`config.mk`:
```
export PLATFORM = asap7
export DESIGN_NAME = burst_seq_gen_flat
export DESIGN_NICKNAME = d
export VERILOG_FILES = /design/src/rtl/burst_seq_gen_if.sv /design/src/rtl/burst_seq_gen.sv /design/src/flat_wrapper.sv
export SDC_FILE = /design/constraint.sdc
export NUM_CORES = 1
export LEC_CHECK = 0
export BUFFER_PORTS_ARGS = -buffer_cell BUFx4_ASAP7_75t_R
export CORE_UTILIZATION = 62
export CORNER = TC
export DETAILED_ROUTE_END_ITERATION = 12
export GPL_ROUTABILITY_DRIVEN = 0
export PLACE_DENSITY = 0.79
export SYNTH_ARGS = -nofsm -noshare
export SYNTH_HDL_FRONTEND = slang
export SYNTH_SLANG_ARGS = --single-unit
```
`constraint.sdc`:
```
# times in ps, capacitances in fF
create_clock -name CLK64 -period 390 [get_ports CLK64]
set_input_delay 19.5 -clock CLK64 [delete_from_list [all_inputs] [get_ports CLK64]]
set_output_delay 19.5 -clock CLK64 [all_outputs]
set_load 0.5 [all_outputs]
```
`src/rtl/burst_seq_gen_if.sv`:
```
// Control and pulser-drive signal bundle for the transmit burst sequencer.
// The control block drives through the master modport and the sequencer answers through slave.
interface burst_seq_gen_if #(
  parameter int unsigned HALF_W = 6,
  parameter int unsigned CYC_W  = 5,
  parameter int unsigned NCH    = 2,
  parameter int unsigned DLY_W  = 6
);
  logic                   WR_Cfg;
  logic [HALF_W-1:0]      CFG_HALF;
  logic [CYC_W-1:0]       CFG_CYCLES;
  logic [NCH*DLY_W-1:0]   CFG_DLY;
  logic                   TRIG;
  logic                   ABORT;
  logic [NCH-1:0]         BURST_P;
  logic [NCH-1:0]         BURST_N;
  logic                   BUSY;
  logic                   DONE;

  modport master (
    output WR_Cfg, CFG_HALF, CFG_CYCLES, CFG_DLY, TRIG, ABORT,
    input  BURST_P, BURST_N, BUSY, DONE
  );

  modport slave (
    input  WR_Cfg, CFG_HALF, CFG_CYCLES, CFG_DLY, TRIG, ABORT,
    output BURST_P, BURST_N, BUSY, DONE
  );
endinterface

```
`src/rtl/burst_seq_gen.sv`:
```
// Multi-channel transmit burst sequencer: per-channel delayed P/N pulse trains of
// programmable half-period and cycle count, counted in CLK64 ticks.
module burst_seq_gen #(
  parameter int unsigned HALF_W = 6,
  parameter int unsigned CYC_W  = 5,
  parameter int unsigned NCH    = 2,
  parameter int unsigned DLY_W  = 6
) (
  input logic            CLK64,
  input logic            RES_n,
  burst_seq_gen_if.slave bus
);

  typedef enum logic [0:0] {StIdle, StRun} gl_st_e;
  typedef enum logic [2:0] {StOff, StWait, StDrvP, StDrvN, StFin} ch_st_e;

  gl_st_e               gl_st_q;
  ch_st_e               ch_st_q [NCH];
  logic [DLY_W-1:0]     dc_q    [NCH];
  logic [HALF_W-1:0]    hc_q    [NCH];
  logic [CYC_W-1:0]     pc_q    [NCH];

  logic [HALF_W-1:0]    half_q;
  logic [CYC_W-1:0]     cyc_q;
  logic [NCH*DLY_W-1:0] dly_q;
  logic [HALF_W-1:0]    run_half_q;

  logic [NCH-1:0]       p_q;
  logic [NCH-1:0]       n_q;
  logic                 busy_q;
  logic                 done_q;

  logic [HALF_W-1:0]    half_eff;
  logic [HALF_W-1:0]    half_rl;
  logic [NCH-1:0]       ch_last;
  logic                 all_last;

  always_comb begin
    half_eff = (half_q == '0) ? HALF_W'(1) : half_q;
    half_rl  = run_half_q - HALF_W'(1);
    ch_last  = '0;
    // A channel counts as finished when it is in FIN or leaves its final N half this edge.
    for (int c = 0; c < NCH; c++) begin
      ch_last[c] = (ch_st_q[c] == StFin) ||
                   ((ch_st_q[c] == StDrvN) && (hc_q[c] == '0) && (pc_q[c] == CYC_W'(1)));
    end
    all_last = &ch_last;
  end

  always_ff @(posedge CLK64 or negedge RES_n) begin
    if (!RES_n) begin
      gl_st_q    <= StIdle;
      half_q     <= HALF_W'(4);
      cyc_q      <= CYC_W'(4);
      dly_q      <= '0;
      run_half_q <= HALF_W'(4);
      p_q        <= '0;
      n_q        <= '0;
      busy_q     <= 1'b0;
      done_q     <= 1'b0;
      for (int c = 0; c < NCH; c++) begin
        ch_st_q[c] <= StOff;
        dc_q[c]    <= '0;
        hc_q[c]    <= '0;
        pc_q[c]    <= '0;
      end
    end else begin
      done_q <= 1'b0;

      // Burst start below reads the pre-write config because these are non-blocking.
      if (bus.WR_Cfg && !busy_q) begin
        half_q <= bus.CFG_HALF;
        cyc_q  <= bus.CFG_CYCLES;
        dly_q  <= bus.CFG_DLY;
      end

      if (bus.ABORT) begin
        gl_st_q <= StIdle;
        busy_q  <= 1'b0;
        p_q     <= '0;
        n_q     <= '0;
        for (int c = 0; c < NCH; c++) begin
          ch_st_q[c] <= StOff;
        end
      end else begin
        unique case (gl_st_q)
          StIdle: begin
            if (bus.TRIG) begin
              if (cyc_q == '0) begin
                done_q <= 1'b1;
              end else begin
                gl_st_q    <= StRun;
                busy_q     <= 1'b1;
                run_half_q <= half_eff;
                for (int c = 0; c < NCH; c++) begin
                  pc_q[c] <= cyc_q;
                  hc_q[c] <= half_eff - HALF_W'(1);
                  if (dly_q[c*DLY_W +: DLY_W] == '0) begin
                    ch_st_q[c] <= StDrvP;
                    p_q[c]     <= 1'b1;
                  end else begin
                    ch_st_q[c] <= StWait;
                    dc_q[c]    <= dly_q[c*DLY_W +: DLY_W] - DLY_W'(1);
                  end
                end
              end
            end
          end

          StRun: begin
            if (all_last) begin
              gl_st_q <= StIdle;
              busy_q  <= 1'b0;
              done_q  <= 1'b1;
              p_q     <= '0;
              n_q     <= '0;
              for (int c = 0; c < NCH; c++) begin
                ch_st_q[c] <= StOff;
              end
            end else begin
              for (int c = 0; c < NCH; c++) begin
                unique case (ch_st_q[c])
                  StWait: begin
                    if (dc_q[c] == '0) begin
                      ch_st_q[c] <= StDrvP;
                      p_q[c]     <= 1'b1;
                      hc_q[c]    <= half_rl;
                    end else begin
                      dc_q[c] <= dc_q[c] - DLY_W'(1);
                    end
                  end
                  StDrvP: begin
                    if (hc_q[c] == '0) begin
                      ch_st_q[c] <= StDrvN;
                      p_q[c]     <= 1'b0;
                      n_q[c]     <= 1'b1;
                      hc_q[c]    <= half_rl;
                    end else begin
                      hc_q[c] <= hc_q[c] - HALF_W'(1);
                    end
                  end
                  StDrvN: begin
                    if (hc_q[c] == '0) begin
                      n_q[c] <= 1'b0;
                      if (pc_q[c] == CYC_W'(1)) begin
                        ch_st_q[c] <= StFin;
                      end else begin
                        ch_st_q[c] <= StDrvP;
                        p_q[c]     <= 1'b1;
                        pc_q[c]    <= pc_q[c] - CYC_W'(1);
                        hc_q[c]    <= half_rl;
                      end
                    end else begin
                      hc_q[c] <= hc_q[c] - HALF_W'(1);
                    end
                  end
                  default: begin
                    ch_st_q[c] <= ch_st_q[c];
                  end
                endcase
              end
            end
          end

          default: begin
            gl_st_q <= StIdle;
          end
        endcase
      end
    end
  end

  assign bus.BURST_P = p_q;
  assign bus.BURST_N = n_q;
  assign bus.BUSY    = busy_q;
  assign bus.DONE    = done_q;

endmodule
```
`src/flat_wrapper.sv`:
```
// flat-port wrapper written by rule: the top's interface ports become plain ports
module burst_seq_gen_flat 
#(
  parameter int unsigned HALF_W = 6,
  parameter int unsigned CYC_W  = 5,
  parameter int unsigned NCH    = 2,
  parameter int unsigned DLY_W  = 6
)
  (CLK64, RES_n, bus_WR_Cfg, bus_CFG_HALF, bus_CFG_CYCLES, bus_CFG_DLY, bus_TRIG, bus_ABORT, bus_BURST_P, bus_BURST_N, bus_BUSY, bus_DONE);
  burst_seq_gen_if #(.HALF_W(HALF_W), .CYC_W(CYC_W), .NCH(NCH), .DLY_W(DLY_W)) bus_i ();
  input logic CLK64;
  input logic RES_n;
  input wire logic [$bits(bus_i.WR_Cfg)-1:0] bus_WR_Cfg;
  input wire logic [$bits(bus_i.CFG_HALF)-1:0] bus_CFG_HALF;
  input wire logic [$bits(bus_i.CFG_CYCLES)-1:0] bus_CFG_CYCLES;
  input wire logic [$bits(bus_i.CFG_DLY)-1:0] bus_CFG_DLY;
  input wire logic [$bits(bus_i.TRIG)-1:0] bus_TRIG;
  input wire logic [$bits(bus_i.ABORT)-1:0] bus_ABORT;
  output wire logic [$bits(bus_i.BURST_P)-1:0] bus_BURST_P;
  output wire logic [$bits(bus_i.BURST_N)-1:0] bus_BURST_N;
  output wire logic [$bits(bus_i.BUSY)-1:0] bus_BUSY;
  output wire logic [$bits(bus_i.DONE)-1:0] bus_DONE;
  assign bus_i.WR_Cfg = bus_WR_Cfg;
  assign bus_i.CFG_HALF = bus_CFG_HALF;
  assign bus_i.CFG_CYCLES = bus_CFG_CYCLES;
  assign bus_i.CFG_DLY = bus_CFG_DLY;
  assign bus_i.TRIG = bus_TRIG;
  assign bus_i.ABORT = bus_ABORT;
  assign bus_BURST_P = bus_i.BURST_P;
  assign bus_BURST_N = bus_i.BURST_N;
  assign bus_BUSY = bus_i.BUSY;
  assign bus_DONE = bus_i.DONE;
  burst_seq_gen #(.HALF_W(HALF_W), .CYC_W(CYC_W), .NCH(NCH), .DLY_W(DLY_W)) u_core (.CLK64(CLK64), .RES_n(RES_n), .bus(bus_i));
endmodule
```
`asap7_excerpts/config.mk`:
```
# Some lines of asap7/config.mk
# The design's config.mk overrides what is set with ?=.
export DONT_USE_CELLS          = *x1p*_ASAP7* *xp*_ASAP7*
export DONT_USE_CELLS          += SDF* ICG*
export IO_PLACER_H             ?= M4
export IO_PLACER_V             ?= M5
export PLACE_DENSITY ?= 0.60
export MIN_ROUTING_LAYER       ?= M2
export MIN_CLK_ROUTING_LAYER   ?= M4
export MAX_ROUTING_LAYER       ?= M7
```
`asap7_excerpts/tech.lef`:
```
# Some lines of asap7/lef/asap7_tech_1x_201209.lef
LAYER M1
  TYPE ROUTING ;
  DIRECTION VERTICAL ;
  PITCH 0.036 ;
  WIDTH 0.018 ;
END M1
LAYER M2
  TYPE ROUTING ;
  DIRECTION HORIZONTAL ;
  WIDTH 0.018 ;
  PITCH 0.045 0.036 ;
END M2
LAYER M3
  TYPE ROUTING ;
  DIRECTION VERTICAL ;
  PITCH 0.036 ;
  WIDTH 0.018 ;
END M3
LAYER M4
  TYPE ROUTING ;
  DIRECTION HORIZONTAL ;
  PITCH 0.048 ;
  WIDTH 0.024 ;
END M4
LAYER M5
  TYPE ROUTING ;
  DIRECTION VERTICAL ;
  PITCH 0.048 ;
  WIDTH 0.024 ;
END M5
LAYER M6
  TYPE ROUTING ;
  DIRECTION HORIZONTAL ;
  PITCH 0.064 ;
  WIDTH 0.032 ;
END M6
LAYER M7
  TYPE ROUTING ;
  DIRECTION VERTICAL ;
  PITCH 0.064 ;
  WIDTH 0.032 ;
  TYPE ROUTING ;
  DIRECTION VERTICAL ;
END M7
# Some lines of asap7/lef/asap7sc7p5t_28_R_1x_220121a.lef
SITE asap7sc7p5t
  CLASS CORE ;
  SIZE 0.054 BY 0.270 ;
END asap7sc7p5t
```
`asap7_excerpts/setRC.tcl`:
```
# Some lines of asap7/setRC.tcl
# kohm/um and fF/um, for estimates until the routed wires are extracted.
set_layer_rc -layer M2 -resistance 4.62311E-02 -capacitance 1.84542E-01
set_layer_rc -layer M3 -resistance 3.63251E-02 -capacitance 1.53955E-01
set_layer_rc -layer M4 -resistance 2.03083E-02 -capacitance 1.89434E-01
set_layer_rc -layer M5 -resistance 1.93005E-02 -capacitance 1.71593E-01
set_layer_rc -layer M6 -resistance 1.18619E-02 -capacitance 1.76146E-01
set_layer_rc -layer M7 -resistance 1.25311E-02 -capacitance 1.47030E-01
set_wire_rc -signal -resistance 3.23151E-02 -capacitance 1.73323E-01
set_wire_rc -clock -resistance 5.13971E-02 -capacitance 1.44549E-01
```
`asap7_excerpts/cells.lib`:
```
/* Parts of the Liberty data used for synthesis and timing (excerpt, values as in the source). It
   holds, for a selection of cell families, the type with the most instances after synthesis (run
   1). It also covers part of the worst setup path after synthesis (run 1). Delay tables are given
   for some arcs of that path, cut to the rows and columns near its slews and loads. Where several
   tables fit an arc's edges, the slowest sets its delay; tables that set no delay on this path are
   left out. The other tables are samples, cut to their first index points. Units and nominal
   conditions, the same in each file, are given once. Other cells, attributes and tables are
   omitted. */
/* asap7/lib/NLDM/asap7sc7p5t_AO_RVT_TT_nldm_211120.lib.gz */
library (asap7sc7p5t_AO_RVT_TT_nldm_211120) {
  delay_model : table_lookup;
  capacitive_load_unit (1,ff);
  leakage_power_unit : "1pW";
  time_unit : "1ps";
  voltage_unit : "1V";
  input_threshold_pct_fall : 50;
  input_threshold_pct_rise : 50;
  nom_temperature : 25;
  nom_voltage : 0.7;
  output_threshold_pct_fall : 50;
  output_threshold_pct_rise : 50;
  slew_lower_threshold_pct_fall : 10;
  slew_lower_threshold_pct_rise : 10;
  slew_upper_threshold_pct_fall : 90;
  slew_upper_threshold_pct_rise : 90;
  operating_conditions (PVT_0P7V_25C) {
    process : 1;
    temperature : 25;
    voltage : 0.7;
  }
  lu_table_template (delay_template_7x7_x1) {
    variable_1 : input_net_transition;
    variable_2 : total_output_net_capacitance;
  }
  power_lut_template (power_template_7x7_x1) {
    variable_1 : input_transition_time;
    variable_2 : total_output_net_capacitance;
  }
  cell (AO21x1_ASAP7_75t_R) {
    area : 0.08748;
    leakage_power () {
      value : 121.333;
    }
    pin (Y) {
      direction : output;
      function : "(A1 * A2) + (B)";
      max_capacitance : 46.08;
      internal_power () {
        related_pin : "B";
        when : "(!A1 * !A2)";
        rise_power (power_template_7x7_x1) {
          index_1 ("5, 10, 20");
          index_2 ("0.72, 1.44, 2.88");
          values ( \
            "0.101072, 0.105126, 0.108445", \
            "0.096912, 0.100737, 0.104178", \
            "0.092836, 0.0960597, 0.100402" \
          );
        }
      }
    }
    pin (A1) {
      direction : input;
      capacitance : 0.556025;
    }
    pin (A2) {
      direction : input;
      capacitance : 0.57002;
    }
    pin (B) {
      direction : input;
      capacitance : 0.570737;
    }
  }
  cell (AO33x2_ASAP7_75t_R) {
    area : 0.1458;
    pin (Y) {
      direction : output;
      function : "(A1 * A2 * A3) + (B1 * B2 * B3)";
      max_capacitance : 92.16;
      timing () {
        related_pin : "B1";
        timing_sense : positive_unate;
        timing_type : combinational;
        when : "(A1 * A2 * !A3 * B2 * B3)";
        cell_fall (delay_template_7x7_x1) {
          index_1 ("10, 20");
          index_2 ("1.44, 2.88");
          values ( \
            "39.2148, 43.3715", \
            "42.0579, 46.2213" \
          );
        }
      }
    }
    pin (A1) {
      direction : input;
      capacitance : 0.492687;
    }
    pin (A2) {
      direction : input;
      capacitance : 0.428966;
    }
    pin (A3) {
      direction : input;
      capacitance : 0.462165;
    }
    pin (B1) {
      direction : input;
      capacitance : 0.525446;
    }
    pin (B2) {
      direction : input;
      capacitance : 0.467888;
    }
    pin (B3) {
      direction : input;
      capacitance : 0.489034;
    }
  }
}
/* asap7/lib/NLDM/asap7sc7p5t_INVBUF_RVT_TT_nldm_220122.lib.gz */
library (asap7sc7p5t_INVBUF_RVT_TT_nldm_211120) {
  lu_table_template (delay_template_7x7_x1) {
    variable_1 : input_net_transition;
    variable_2 : total_output_net_capacitance;
  }
  cell (BUFx3_ASAP7_75t_R) {
    area : 0.08748;
    pin (Y) {
      direction : output;
      function : "A";
      max_capacitance : 92.16;
      timing () {
        related_pin : "A";
        timing_sense : positive_unate;
        timing_type : combinational;
        cell_fall (delay_template_7x7_x1) {
          index_1 ("5, 10, 20");
          index_2 ("2.88, 5.76");
          values ( \
            "18.8667, 22.6254", \
            "20.5664, 24.3236", \
            "24.2364, 27.9728" \
          );
        }
      }
    }
    pin (A) {
      direction : input;
      capacitance : 0.62959;
    }
  }
  cell (INVx1_ASAP7_75t_R) {
    area : 0.04374;
    leakage_power () {
      value : 51.1588;
    }
    pin (Y) {
      direction : output;
      function : "!A";
      max_capacitance : 46.08;
      timing () {
        related_pin : "A";
        timing_sense : negative_unate;
        timing_type : combinational;
        cell_fall (delay_template_7x7_x1) {
          index_1 ("20, 40, 80");
          index_2 ("1.44, 2.88, 5.76, 11.52");
          values ( \
            "13.3743, 18.4017, 27.697, 46.399", \
            "17.8226, 24.5832, 35.049, 53.655", \
            "23.7179, 33.1966, 47.1425, 68.0362" \
          );
        }
      }
    }
    pin (A) {
      direction : input;
      capacitance : 0.619928;
    }
  }
}
/* asap7/lib/NLDM/asap7sc7p5t_OA_RVT_TT_nldm_211120.lib.gz */
library (asap7sc7p5t_OA_RVT_TT_nldm_211120) {
  lu_table_template (delay_template_7x7_x1) {
    variable_1 : input_net_transition;
    variable_2 : total_output_net_capacitance;
  }
  cell (OA211x2_ASAP7_75t_R) {
    area : 0.11664;
    pin (Y) {
      direction : output;
      function : "(A1 * B * C) + (A2 * B * C)";
      max_capacitance : 92.16;
      timing () {
        related_pin : "C";
        timing_sense : positive_unate;
        timing_type : combinational;
        when : "(A1 * A2 * B)";
        cell_fall (delay_template_7x7_x1) {
          index_1 ("10, 20");
          index_2 ("1.44, 2.88");
          values ( \
            "38.6479, 42.7264", \
            "42.104, 46.1781" \
          );
        }
      }
    }
    pin (A1) {
      direction : input;
      capacitance : 0.488092;
    }
    pin (A2) {
      direction : input;
      capacitance : 0.516908;
    }
    pin (B) {
      direction : input;
      capacitance : 0.393812;
    }
    pin (C) {
      direction : input;
      capacitance : 0.404454;
    }
  }
  cell (OA21x2_ASAP7_75t_R) {
    area : 0.10206;
    leakage_power () {
      value : 177.822;
    }
    pin (Y) {
      direction : output;
      function : "(A1 * B) + (A2 * B)";
      max_capacitance : 92.16;
    }
    pin (A1) {
      direction : input;
      capacitance : 0.554684;
    }
    pin (A2) {
      direction : input;
      capacitance : 0.584891;
    }
    pin (B) {
      direction : input;
      capacitance : 0.572654;
    }
  }
}
/* asap7/lib/NLDM/asap7sc7p5t_SEQ_RVT_TT_nldm_220123.lib */
library (asap7sc7p5t_SEQ_RVT_TT_nldm_220123) {
  lu_table_template (delay_template_7x7) {
    variable_1 : input_net_transition;
    variable_2 : total_output_net_capacitance;
  }
  power_lut_template (passive_power_template_7x1) {
    variable_1 : input_transition_time;
  }
  cell (DFFASRHQNx1_ASAP7_75t_R) {
    area : 0.37908;
    leakage_power () {
      value : 288.555;
    }
    pin (QN) {
      direction : output;
      function : "IQN";
      max_capacitance : 46.08;
      timing () {
        related_pin : "CLK";
        timing_sense : non_unate;
        timing_type : rising_edge;
        cell_rise (delay_template_7x7) {
          index_1 ("5, 10, 20");
          index_2 ("1.44, 2.88, 5.76");
          values ( \
            "56.4726, 65.0016, 79.1087", \
            "58.1956, 66.7304, 80.8384", \
            "61.5683, 70.0939, 84.197" \
          );
        }
      }
    }
    pin (CLK) {
      direction : input;
      capacitance : 0.462899;
      internal_power () {
        when : "(!D * !RESETN * !SETN * !QN)";
        rise_power (passive_power_template_7x1) {
          index_1 ("5, 10, 20");
          values ( \
            "0.267014, 0.264108, 0.259228" \
          );
        }
      }
    }
    pin (D) {
      direction : input;
      capacitance : 0.561679;
    }
    pin (RESETN) {
      direction : input;
      capacitance : 0.73979;
    }
    pin (SETN) {
      direction : input;
      capacitance : 1.07945;
    }
    ff (IQN,IQNN) {
      clear : "!SETN";
      clocked_on : "CLK";
      next_state : "!D";
      preset : "!RESETN";
    }
  }
}
/* asap7/lib/NLDM/asap7sc7p5t_SIMPLE_RVT_TT_nldm_211120.lib.gz */
library (asap7sc7p5t_SIMPLE_RVT_TT_nldm_211120) {
  lu_table_template (delay_template_7x7_x1) {
    variable_1 : input_net_transition;
    variable_2 : total_output_net_capacitance;
  }
  cell (AND2x2_ASAP7_75t_R) {
    area : 0.08748;
    leakage_power () {
      value : 149.786;
    }
    pin (Y) {
      direction : output;
      function : "(A * B)";
      max_capacitance : 92.16;
    }
    pin (A) {
      direction : input;
      capacitance : 0.483326;
    }
    pin (B) {
      direction : input;
      capacitance : 0.526322;
    }
  }
  cell (OR3x1_ASAP7_75t_R) {
    area : 0.08748;
    pin (Y) {
      direction : output;
      function : "(A) + (B) + (C)";
      max_capacitance : 46.08;
      timing () {
        related_pin : "C";
        timing_sense : positive_unate;
        timing_type : combinational;
        cell_fall (delay_template_7x7_x1) {
          index_1 ("20, 40, 80");
          index_2 ("0.72, 1.44");
          values ( \
            "31.1625, 34.7543", \
            "34.8504, 38.4776", \
            "40.131, 43.9123" \
          );
        }
      }
    }
    pin (A) {
      direction : input;
      capacitance : 0.591509;
    }
    pin (B) {
      direction : input;
      capacitance : 0.553062;
    }
    pin (C) {
      direction : input;
      capacitance : 0.553348;
    }
  }
  cell (OR4x1_ASAP7_75t_R) {
    area : 0.10206;
    pin (Y) {
      direction : output;
      function : "(A) + (B) + (C) + (D)";
      max_capacitance : 46.08;
      timing () {
        related_pin : "A";
        timing_sense : positive_unate;
        timing_type : combinational;
        cell_fall (delay_template_7x7_x1) {
          index_1 ("20, 40");
          index_2 ("2.88, 5.76, 11.52");
          values ( \
            "45.5377, 56.5837, 76.3293", \
            "51.1899, 62.2446, 81.9758" \
          );
        }
      }
    }
    pin (A) {
      direction : input;
      capacitance : 0.596175;
    }
    pin (B) {
      direction : input;
      capacitance : 0.551855;
    }
    pin (C) {
      direction : input;
      capacitance : 0.547777;
    }
    pin (D) {
      direction : input;
      capacitance : 0.567232;
    }
  }
}
```
==> Use of the excerpt's cells after synthesis (run 1) <==
{ "synth_cells_by_type": {"columns": ["lib_cell", "n", "total_area_um2"], "rows": [
  ["DFFASRHQNx1", 76, 28.810],
  ["AO21x1", 57, 4.986],
  ["INVx1", 39, 1.706],
  ["AND2x2", 32, 2.799],
  ["OA21x2", 30, 3.062],
  ["OR3x1", 19, 1.662],
  ["OA211x2", 12, 1.400],
  ["OR4x1", 11, 1.123],
  ["BUFx3", 7, 0.612],
  ["AO33x2", 2, 0.292],
  ["types not in the excerpt (27)", 259, 28.737],
  ["all cells", 544, 75.189]
]} }

==> Slew, load and delay along the worst setup path after synthesis (run 1) <==
OpenSTA, ideal clock, no wires.
{ "synth_path_start": {"path_type": "reg-to-reg", "launch_clk_at_ps": 0.0} }
{ "synth_path_arcs": {"columns": ["lib_cell", "arc", "edges", "input_slew_ps", "output_load_fF", "cell_delay_ps", "out_arrival_ps"], "rows": [
  ["DFFASRHQNx1", "CLK to QN", "rise to rise", 0.0, 4.83, 72.8, 72.8],
  ["INVx1", "A to Y", "rise to fall", 55.5, 3.17, 29.1, 101.9],
  ["OR4x1", "A to Y", "fall to fall", 33.2, 3.40, 51.3, 153.2],
  ["OR3x1", "C to Y", "fall to fall", 32.1, 0.53, 32.4, 185.6],
  ["AO33x2", "B1 to Y", "fall to fall", 11.0, 0.63, 37.2, 222.8],
  ["BUFx3", "A to Y", "fall to fall", 12.8, 5.04, 24.4, 247.2],
  ["OA211x2", "C to Y", "fall to fall", 15.9, 1.13, 39.8, 287.0],
  ["AOI21x1", "B to Y", "fall to rise", 14.5, 0.56, 12.5, 299.5]
]} }
{ "synth_capture": {"t_arrival_ps": 299.5, "required_time_ps": 363.9, "slack_ps": 64.4} }

==> results of run 1 <==
-- cell usage after synthesis (all sizes together) (3+ instances only) --
library cell / number
INV: 39
AND3: 32
OR5: 7
OR4: 11
OR2: 10
AND4: 12
OA211: 12
OR3: 19
AO32: 4
OA31: 4
AOI21: 38
OAI21: 17
NAND2: 30
OA21: 30
DFFASRHQN: 76
AND2: 32
NOR2: 30
OA222: 5
AOI211: 5
AO21: 57
AND5: 7
BUF: 29
AO31: 4
XOR2: 8
XNOR2: 9
OAI22: 4
AO221: 3
-- area by class of cell --
| class | instances | area (µm²) |
|---|---|---|
| repair buffers | 85 | 7.33 |
| well taps | 80 | 2.33 |
| inverters | 39 | 1.71 |
| fillers | 626 | 30.6 |
| flip-flops and latches | 76 | 28.8 |
| clock inverters | 2 | 0.160 |
| tie cells | 76 | 3.32 |
| multi-input cells | 399 | 42.4 |
| clock buffers | 14 | 1.75 |
-- stage by stage --
step / setup WS, ps / std cells / total power (W) / area [µm²] / util
2_1_floorplan: 64.4 / 619 / 0.000715 / 78.5 / -
4_1_cts: 57.1 / 769 / 0.000934 / 87.7 / 0.741
6_report: 53.8 / 771 / 0.000937 / 87.8 / 0.742
3_3_place_gp: 61.8 / 711 / 0.000759 / 82.7 / 0.699
5_1_grt: 46.7 / 771 / 0.000969 / 87.8 / 0.742
3_5_place_dp: 55.5 / 711 / 0.000767 / 82.7 / 0.699
-- timing repair --
action	4_1_cts	5_1_grt
resized for setup	0	0
endpoints found under the hold margin	102	3
hold buffers	42	2
-- logic make-up (layout without fill, tap and decap cells) --
family	Yosys count	after routing	synth area share
simple gates	192	192	0.236
compound gates	190	190	0.292
flops	76	76	0.383
buf+inv	68	140	0.0522
xor+xnor	17	17	0.0363
other cells	1	76	0.000582
-- sequential cells by signal (all words and copies together) (netlist names) --
name                flops
u_core.dly_q           12
u_core.bus.BURST_P      2
u_core.hc_q            12
u_core.run_half_q       6
u_core.dc_q            12
u_core.gl_st_q          1
u_core.pc_q            10
u_core.cyc_q            5
u_core.bus.DONE         1
u_core.bus.BURST_N      2
u_core.half_q           6
u_core.bus.BUSY         1
u_core.ch_st_q          6
-- worst min-delay path: cells and delay by family --
family   cells  cell delay [ps]
buf+inv      3               97
-- layer usage --
layer,vias up,track usage,share of wire
M2,3162,0.287,0.37
M4,33,0.0249,0.13
M1,2176,-,-
M3,439,0.225,0.49
M7,-,0,0
M5,0,0.0242,0.015
M6,0,0,0
-- power breakdown --
group	internal [W]	switching [W]	leakage [nW]
clock	0.0000846	0.0000800	2.41
sequential	0.000297	0.0000919	13.3
combinational	0.000198	0.000185	43.5
-- how the worst max path moves through the flow --
stage	endpoint	depth (start not counted)	slack (ps)	startpoint
after floorplan	u_core.hc_q[7]$_DFFE_PN0P_	7	64	u_core.ch_st_q[5]$_DFFE_PN0P_
after global placement	u_core.hc_q[10]$_DFFE_PN0P_	6	62	u_core.ch_st_q[5]$_DFFE_PN0P_
after detailed placement	u_core.hc_q[7]$_DFFE_PN0P_	6	55	u_core.ch_st_q[5]$_DFFE_PN0P_
after CTS	u_core.hc_q[7]$_DFFE_PN0P_	6	57	u_core.ch_st_q[5]$_DFFE_PN0P_
after global routing	u_core.hc_q[10]$_DFFE_PN0P_	6	47	u_core.ch_st_q[5]$_DFFE_PN0P_
final	u_core.hc_q[7]$_DFFE_PN0P_	6	54	u_core.ch_st_q[5]$_DFFE_PN0P_
==> results.json, run 1 <==
{
  "run_status": "finished, final reports clean",
  "postSynth.asyncResetShare": 1.00,
  "chipHeight_um": 13.0,
  "grt_max_degree": 77,
  "cts.clk_slew.worst_paths_ps": 24,
  "portBuffers": 33,
  "worstSkewPairLatency_ps": 64,
  "m3RoutedLength_um": 740,
  "tightest_slew_ps": 196,
  "path_max_fanout": 8,
  "synth.distinct_cells": 37,
  "track_usage": 0.114,
  "grt_remaining_overflow": 0,
  "clockBufferDepth": 2,
  "mostFrequentLayoutCells": "76 x DFFASRHQNx1, 76 x TIEHIx1, 57 x AO21x1, 45 x BUFx2, 42 x BUFx4",
  "die_x_um": 13.0,
  "cap_violations": 0,
  "regToRegStartpoint": "u_core.ch_st_q[5]$_DFFE_PN0P_",
  "dr_total_vias": 5810,
  "max-vdd-ir-drop_mv": 6.26,
  "synthesis.area_um2": 75.2,
  "synth.ff_latch_count": 76,
  "setup_tns_ps": 0,
  "timing.final.setup_violations": 0,
  "stage_delay_of_the_slowest_cell_on_the_critical_path_ps": 84,
  "h_tree_depth": 3,
  "final-hold-violation-count": 0,
  "netlist.area_leader.share": 0.383,
  "synthFlopType": "DFFASRHQNx1",
  "critical_path_arrival_ps": 381,
  "design.die.area_um2": 169,
  "final_layout_size_suffix_gt1_frac": 0.318,
  "worst_setup_path_end_kind": "flop",
  "clock_sinks": 76,
  "postRouteWirelength_um": 1520,
  "synthesis.instances": 544,
  "drt-pass1-iter-count": 4,
  "area_growth_syn_to_layout_pct": 16.8,
  "post-cts-setup-buffer-count": 0,
  "remaining_antenna_violation_count_after_routing": 0,
  "placement_rows": 40,
  "synth.top_cells.by_area": "DFFASRHQNx1 38%, AO21x1 6.6%, AOI21x1 5.9%",
  "final_max_slew_viol_count": 0,
  "critical_path.top_delay_family": "compound AO/OA/AOI/OAI gates",
  "rrSetupSlack_ps": 54,
  "finalWorstPathRequiredPeriod_ps": 336,
  "antenna_cells_inserted": 0,
  "yosysTopAreaCell": "DFFASRHQNx1",
  "floorplan.initialDensity": 0.635,
  "timing_worst_setup_path_type": "reg2reg",
  "cell_chain_of_the_critical_path": "INVx1 -> OR4x1 -> OR3x1 -> AO33x2 -> OA211x2 -> AOI21x1",
  "dpl.hpwl_um": 1120,
  "pwr_density_cell_nw_per_um2": 10700,
  "design.portCount": 34,
  "worstRegToRegCells": 6,
  "cts.root.buffer_cell": "BUFx4",
  "hold_slack_ps": 10.1,
  "power.leakage_nw": 59.1,
  "drc": 0,
  "startpoint_type": "flop",
  "finClkSkew_ps": 4.68,
  "ys_warn_count": 1,
  "m4_routed_wl_um": 196,
  "routedLengthm2_um": 554,
  "grt_pass1_vias": 5133,
  "grt_setup_unrepaired": "false",
  "postSynthAreaPerCell_um2": 0.138,
  "relSlewSlack": 0.386,
  "max_clock_freq_ghz": 2.97,
  "critical_path_buf_inv_count": 1,
  "initialDrtViolationCount": 136,
  "ys_seq_area_frac": 0.383,
  "fin_crit_sh": 0.862,
  "worst_r2r_endpoint": "u_core.hc_q[7]$_DFFE_PN0P_",
  "nets_final": 714,
  "highest_delay_cell_along_the_critical_path": "DFFASRHQNx1",
  "worst-endpoint-required_ps": 435,
  "numCtsBuffers": 9,
  "kind_of_path_behind_the_tightest_hold_check": "in2async",
  "tritoncts": "done",
  "vias_per_cell": 7.54,
  "area_of_the_core_um2": 118,
  "detail_route.wl_per_cell_um": 1.97,
  "grt_pass1_wl_um": 2500
}
Power figures use the tool's default switching activity.
==> inputs of run 2 (changes only) <==
--- a/config.mk
+++ b/config.mk
@@ -11,6 +11,7 @@
 export DETAILED_ROUTE_END_ITERATION = 12
 export GPL_ROUTABILITY_DRIVEN = 0
 export PLACE_DENSITY = 0.79
+export REMOVE_ABC_BUFFERS = 1
 export SYNTH_ARGS = -nofsm -noshare
 export SYNTH_HDL_FRONTEND = slang
 export SYNTH_SLANG_ARGS = --single-unit
==> run 2 against run 1 <==
  * Sequential power about the same
  * First-iteration DRC count increased by 21%
  * Global-route usage down 0.12 points
  * Clock skew increased by 0.29 ps
  * Critical path type unchanged
  * Non-clock buffer count shrank 2
  * Final area is 0.30% lower
  * Fmax fell by 3.2%
  * Largest power group unchanged
  * Routed wire length is 1.1% higher
  * Utilization is 0.22 points lower
  * Sequential share of layout area increased by 0.098 points
  * Hold slack lost 6.2 ps
  * Final cell count fell by 0.26%
==> results.json, run 2 (synthesis results as in run 1) <==
{
  "die_x_um": 13.0,
  "design.die.area_um2": 169,
  "kind_of_path_behind_the_tightest_hold_check": "in2reg",
  "timing.final.setup_violations": 0,
  "drt-pass1-iter-count": 4,
  "finalWorstPathRequiredPeriod_ps": 347,
  "pwr_density_cell_nw_per_um2": 10600,
  "path_max_fanout": 8,
  "antenna_cells_inserted": 0,
  "cts.root.buffer_cell": "BUFx4",
  "worstSkewPairLatency_ps": 63,
  "h_tree_depth": 3,
  "power.leakage_nw": 58.7,
  "fin_area_um2": 87.6,
  "nFillCells": 630,
  "postRouteWirelength_um": 1530,
  "design.portCount": 34,
  "relSlewSlack": 0.386,
  "remaining_antenna_violation_count_after_routing": 0,
  "fin_crit_sh": 0.891,
  "critical_path.top_delay_family": "compound AO/OA/AOI/OAI gates",
  "worstRegToRegCells": 6,
  "max-vdd-ir-drop_mv": 6.89,
  "detail_route.wl_per_cell_um": 1.99,
  "routedLengthm2_um": 537,
  "grt_remaining_overflow": 0,
  "regToRegStartpoint": "u_core.ch_st_q[5]$_DFFE_PN0P_",
  "grt_pass1_wl_um": 2490,
  "chipHeight_um": 13.0,
  "tightest_slew_ps": 197,
  "m3RoutedLength_um": 787,
  "final-hold-violation-count": 0,
  "worst-endpoint-required_ps": 436,
  "startpoint_type": "flop",
  "m4_routed_wl_um": 181,
  "final_layout_size_suffix_gt1_frac": 0.316,
  "floorplan.initialDensity": 0.635,
  "post-cts-setup-buffer-count": 0,
  "hold_end": "u_core.dly_q[6]$_DFFE_PN0P_",
  "numCtsBuffers": 9,
  "timing_worst_setup_path_type": "reg2reg",
  "nets_final": 712,
  "run_status": "finished, final reports clean",
  "min_from": "bus_WR_Cfg",
  "portBuffers": 33,
  "cts.clk_slew.worst_paths_ps": 25,
  "rrSetupSlack_ps": 43,
  "critical_path_buf_inv_count": 1,
  "worst_r2r_endpoint": "u_core.hc_q[7]$_DFFE_PN0P_",
  "drc": 0,
  "largest_registers": "u_core.dc_q x12, u_core.dly_q x12, u_core.hc_q x12",
  "vias_per_cell": 7.57,
  "clockBufferDepth": 2,
  "max_clock_freq_ghz": 2.88,
  "mostFrequentLayoutCells": "76 x DFFASRHQNx1, 76 x TIEHIx1, 57 x AO21x1, 45 x BUFx2, 42 x BUFx4",
  "placement_rows": 40,
  "cell_chain_of_the_critical_path": "INVx1 -> OR4x1 -> OR3x1 -> AO33x2 -> OA211x2 -> AOI21x1",
  "grt_setup_unrepaired": "false",
  "initialDrtViolationCount": 164,
  "cts-hold-fix-buffers": 42,
  "holdPathStages": 3,
  "area_growth_syn_to_layout_pct": 16.5,
  "setup_tns_ps": 0,
  "track_usage": 0.113,
  "critical_path_arrival_ps": 393,
  "finClkSkew_ps": 4.97,
  "placedInstanceArea_um2": 82.6,
  "stage_delay_of_the_slowest_cell_on_the_critical_path_ps": 87,
  "clock_sinks": 76,
  "dpl.hpwl_um": 1110,
  "area_of_the_core_um2": 118,
  "final_max_slew_viol_count": 0,
  "cts-resized-gates": 0,
  "power_w": 0.000930,
  "worst_setup_path_end_kind": "flop",
  "highest_delay_cell_along_the_critical_path": "DFFASRHQNx1",
  "grt_pass1_vias": 5190,
  "tritoncts": "done",
  "dr_total_vias": 5820,
  "grt_max_degree": 77,
  "cap_violations": 0
}
run 2: worst max-delay path by stage:
| stage | slack [ps] | endpoint | from | cells after the start |
|---|---|---|---|---|
| floorplan | -300 | u_core.pc_q[3]$_DFFE_PN0P_ | u_core.gl_st_q$_DFF_PN0_ | 6 |
| CTS | 48 | u_core.hc_q[7]$_DFFE_PN0P_ | u_core.ch_st_q[5]$_DFFE_PN0P_ | 6 |
| global placement | 52 | u_core.hc_q[7]$_DFFE_PN0P_ | u_core.ch_st_q[5]$_DFFE_PN0P_ | 6 |
| finish | 43 | u_core.hc_q[7]$_DFFE_PN0P_ | u_core.ch_st_q[5]$_DFFE_PN0P_ | 6 |
| global route | 39 | u_core.hc_q[7]$_DFFE_PN0P_ | u_core.ch_st_q[5]$_DFFE_PN0P_ | 6 |
| detailed placement | 44 | u_core.hc_q[7]$_DFFE_PN0P_ | u_core.ch_st_q[5]$_DFFE_PN0P_ | 6 |
run 2: area by class of cell:
class / instances / area, µm² / area share
Multi-Input combinational cell: 399 / 42.4 / 0.484
Timing Repair Buffer: 83 / 7.17 / 0.0819
Tap cell: 80 / 2.33 / 0.0266
Clock inverter: 2 / 0.190 / 0.00216
Tie cell: 76 / 3.32 / 0.0380
Clock buffer: 14 / 1.62 / 0.0185
Sequential cell: 76 / 28.8 / 0.329
Inverter: 39 / 1.71 / 0.0195
run 2: layer usage:
layer / vias to the layer above / part of all wire / GRT usage
M7: - / 0 / 0
M6: 0 / 0 / 0
M5: 0 / 0.016 / 0.0252
M4: 25 / 0.12 / 0.0275
M3: 405 / 0.51 / 0.230
M2: 3218 / 0.35 / 0.271
M1: 2172 / - / -
run 2: report_power, final:
group          internal (W)  total, W  switching, W
clock network     0.0000770  0.000159     0.0000817
registers          0.000297  0.000389     0.0000916
logic              0.000197  0.000382      0.000185
total              0.000572  0.000930      0.000358
run 2: stage by stage:
step	hold WS (ps)	worst slack [ps]	utilization	cells
3_5_place_dp	50.6	44.4	0.698	710
3_3_place_gp	50.8	52.4	0.698	710
6_report	3.85	42.7	0.740	769
5_1_grt	1.51	38.8	0.740	769
4_1_cts	3.43	47.8	0.739	768
2_1_floorplan	-7.17	-300	-	590
run 2: worst reg2reg max path, stage by stage (launching register included):
cell         delay [ps]
DFFASRHQNx1          87
INVx1                37
OR4x1                58
OR3x1                37
AO33x2               51
OA211x2              47
AOI21x1              13
==> inputs of run 3 (changes only) <==
--- a/config.mk
+++ b/config.mk
@@ -6,11 +6,11 @@
 export NUM_CORES = 1
 export LEC_CHECK = 0
 export BUFFER_PORTS_ARGS = -buffer_cell BUFx4_ASAP7_75t_R
-export CORE_UTILIZATION = 62
+export CORE_UTILIZATION = 65
 export CORNER = TC
 export DETAILED_ROUTE_END_ITERATION = 12
 export GPL_ROUTABILITY_DRIVEN = 0
-export PLACE_DENSITY = 0.79
+export PLACE_DENSITY = 0.82
 export REMOVE_ABC_BUFFERS = 1
 export SYNTH_ARGS = -nofsm -noshare
 export SYNTH_HDL_FRONTEND = slang
==> constraint.sdc (replaced) <==
# times in ps, capacitances in fF
create_clock -name CLK64 -period 401 [get_ports CLK64]
set_input_delay 20.05 -clock CLK64 [delete_from_list [all_inputs] [get_ports CLK64]]
set_output_delay 20.05 -clock CLK64 [all_outputs]
set_load 0.5 [all_outputs]
==> run 3 against run 2 <==
  * Sequential share of layout area fell by 0.071 points
  * Non-clock buffer count rose by 5
  * Clock power down 10%
  * Clock-buffer cell count shrank 2
  * Critical endpoint is now u_core.hc_q[10]$_DFFE_PN0P_
  * Largest cell class unchanged
  * Largest power group unchanged
==> results.json, run 3 (synthesis results as in run 1) <==
{
  "run_status": "finished, final reports clean",
  "worst-endpoint-required_ps": 445,
  "antenna_cells_inserted": 0,
  "grt_pass1_wl_um": 2580,
  "area_growth_syn_to_layout_pct": 16.7,
  "remaining_antenna_violation_count_after_routing": 0,
  "worstSkewPairLatency_ps": 64,
  "critical_path_buf_inv_count": 1,
  "critical_path.top_delay_family": "compound AO/OA/AOI/OAI gates",
  "clockBufferDepth": 2,
  "post_place_cells": 709,
  "startpoint_type": "flop",
  "placement_rows": 39,
  "multi_input_comb_area_um2": 42.4,
  "cts.root.buffer_cell": "BUFx4",
  "tritoncts": "done",
  "dr_total_vias": 5885,
  "portBuffers": 33,
  "floorplan.initialDensity": 0.668,
  "finClkSkew_ps": 5.18,
  "regToRegStartpoint": "u_core.ch_st_q[5]$_DFFE_PN0P_",
  "nFillCells": 582,
  "tightest_slew_ps": 188,
  "initialDrtViolationCount": 174,
  "clock_sinks": 76,
  "worst_setup_path_end_kind": "flop",
  "fin_crit_sh": 0.847,
  "area_of_the_core_um2": 113,
  "die_x_um": 12.8,
  "final_max_slew_viol_count": 0,
  "largest_registers": "u_core.dc_q x12, u_core.dly_q x12, u_core.hc_q x12",
  "worstRegToRegCells": 6,
  "relSlewSlack": 0.412,
  "mostFrequentLayoutCells": "76 x DFFASRHQNx1, 76 x TIEHIx1, 57 x AO21x1, 48 x BUFx2, 42 x BUFx4",
  "timing_worst_setup_path_type": "reg2reg",
  "power.leakage_nw": 59.0,
  "register_area_um2": 28.8,
  "dpl.hpwl_um": 1160,
  "grt_max_degree": 42,
  "design.portCount": 34,
  "timing.final.setup_violations": 0,
  "vias_per_cell": 7.63,
  "cts.clk_slew.worst_paths_ps": 24,
  "design.die.area_um2": 163,
  "grt_remaining_overflow": 0,
  "drc": 0,
  "drt-pass1-iter-count": 4,
  "path_max_fanout": 8,
  "power_w": 0.000897,
  "worst_r2r_endpoint": "u_core.hc_q[10]$_DFFE_PN0P_",
  "grt_pass1_vias": 5308,
  "chipHeight_um": 12.8,
  "min_from": "bus_WR_Cfg",
  "max-vdd-ir-drop_mv": 6.13,
  "final-hold-violation-count": 0,
  "nets_final": 717,
  "final_layout_size_suffix_gt1_frac": 0.320,
  "max_clock_freq_ghz": 2.95,
  "pwr_density_cell_nw_per_um2": 10200,
  "kind_of_path_behind_the_tightest_hold_check": "in2reg",
  "holdPathStages": 3,
  "highest_delay_cell_along_the_critical_path": "DFFASRHQNx1",
  "cap_violations": 0,
  "stage_delay_of_the_slowest_cell_on_the_critical_path_ps": 84,
  "setup_tns_ps": 0,
  "cell_chain_of_the_critical_path": "INVx1 -> OR4x1 -> OR3x1 -> AO33x2 -> OA211x2 -> AOI21x1",
  "post-cts-setup-buffer-count": 0,
  "rrSetupSlack_ps": 61,
  "detailedPlace.worstSlack_ps": 64.4,
  "fin_ws_ps": 61.5,
  "critical_path_arrival_ps": 383,
  "finalWorstPathRequiredPeriod_ps": 340,
  "hold_slack_ps": 3.33,
  "detail_route.wl_per_cell_um": 2.07,
  "numCtsBuffers": 9,
  "final-instance-count-excl-fill": 771,
  "track_usage": 0.121,
  "hold_end": "u_core.half_q[0]$_DFFE_PN0P_",
  "postRouteWirelength_um": 1600,
  "h_tree_depth": 3,
  "grt_setup_unrepaired": "false"
}
run 3: per-stage QoR:
step,instance area (µm²),util
after floorplan,76.3,-
after global placement,82.7,0.735
after detailed placement,82.7,0.735
after CTS,87.8,0.779
after global routing,87.8,0.779
final,87.8,0.779
run 3: where the power goes:
| part | total, W | internal [W] | switching [W] |
|---|---|---|---|
| combinational | 0.000376 | 0.000193 | 0.000182 |
| clock | 0.000143 | 0.0000651 | 0.0000784 |
| sequential | 0.000378 | 0.000289 | 0.0000892 |
run 3: routing by layer:
metal  GRT usage  wire [µm]
M4        0.0316        198
M3         0.253        819
M6             0          0
M7             0          0
M5        0.0281         38
M2         0.281        543
run 3: worst reg2reg max path, stage by stage, from the launching register on:
cell,delay [ps]
DFFASRHQNx1,84
INVx1,34
OR4x1,56
OR3x1,35
AO33x2,51
OA211x2,46
AOI21x1,14
run 3: timing repair:
action / in CTS / in global routing
gates resized for setup: 0 / 0
hold buffers: 47 / 0
hold endpoints to repair: 73 / 0
setup endpoints to repair: 0 / 0
run 3: worst max path at each step:
stage / from / end / cells after the start / slack [ps]
after floorplan: u_core.gl_st_q$_DFF_PN0_ / u_core.pc_q[3]$_DFFE_PN0P_ / 6 / -289
after global placement: u_core.hc_q[1]$_DFFE_PN0P_ / u_core.hc_q[1]$_DFFE_PN0P_ / 6 / 74
after detailed placement: u_core.ch_st_q[5]$_DFFE_PN0P_ / u_core.hc_q[10]$_DFFE_PN0P_ / 6 / 64
after CTS: u_core.ch_st_q[5]$_DFFE_PN0P_ / u_core.hc_q[10]$_DFFE_PN0P_ / 6 / 66
after global routing: u_core.ch_st_q[5]$_DFFE_PN0P_ / u_core.hc_q[10]$_DFFE_PN0P_ / 6 / 53
final: u_core.ch_st_q[5]$_DFFE_PN0P_ / u_core.hc_q[10]$_DFFE_PN0P_ / 6 / 61
run 3: final cells by class:
class                      count  share of cell area
tie                           76              0.0379
tap                           78              0.0259
sequential                    76               0.328
clock buffer                  12              0.0156
multi-input combinational    399               0.483
inverter                      39              0.0194
timing repair buffer          88              0.0867
clock inverter                 3             0.00282
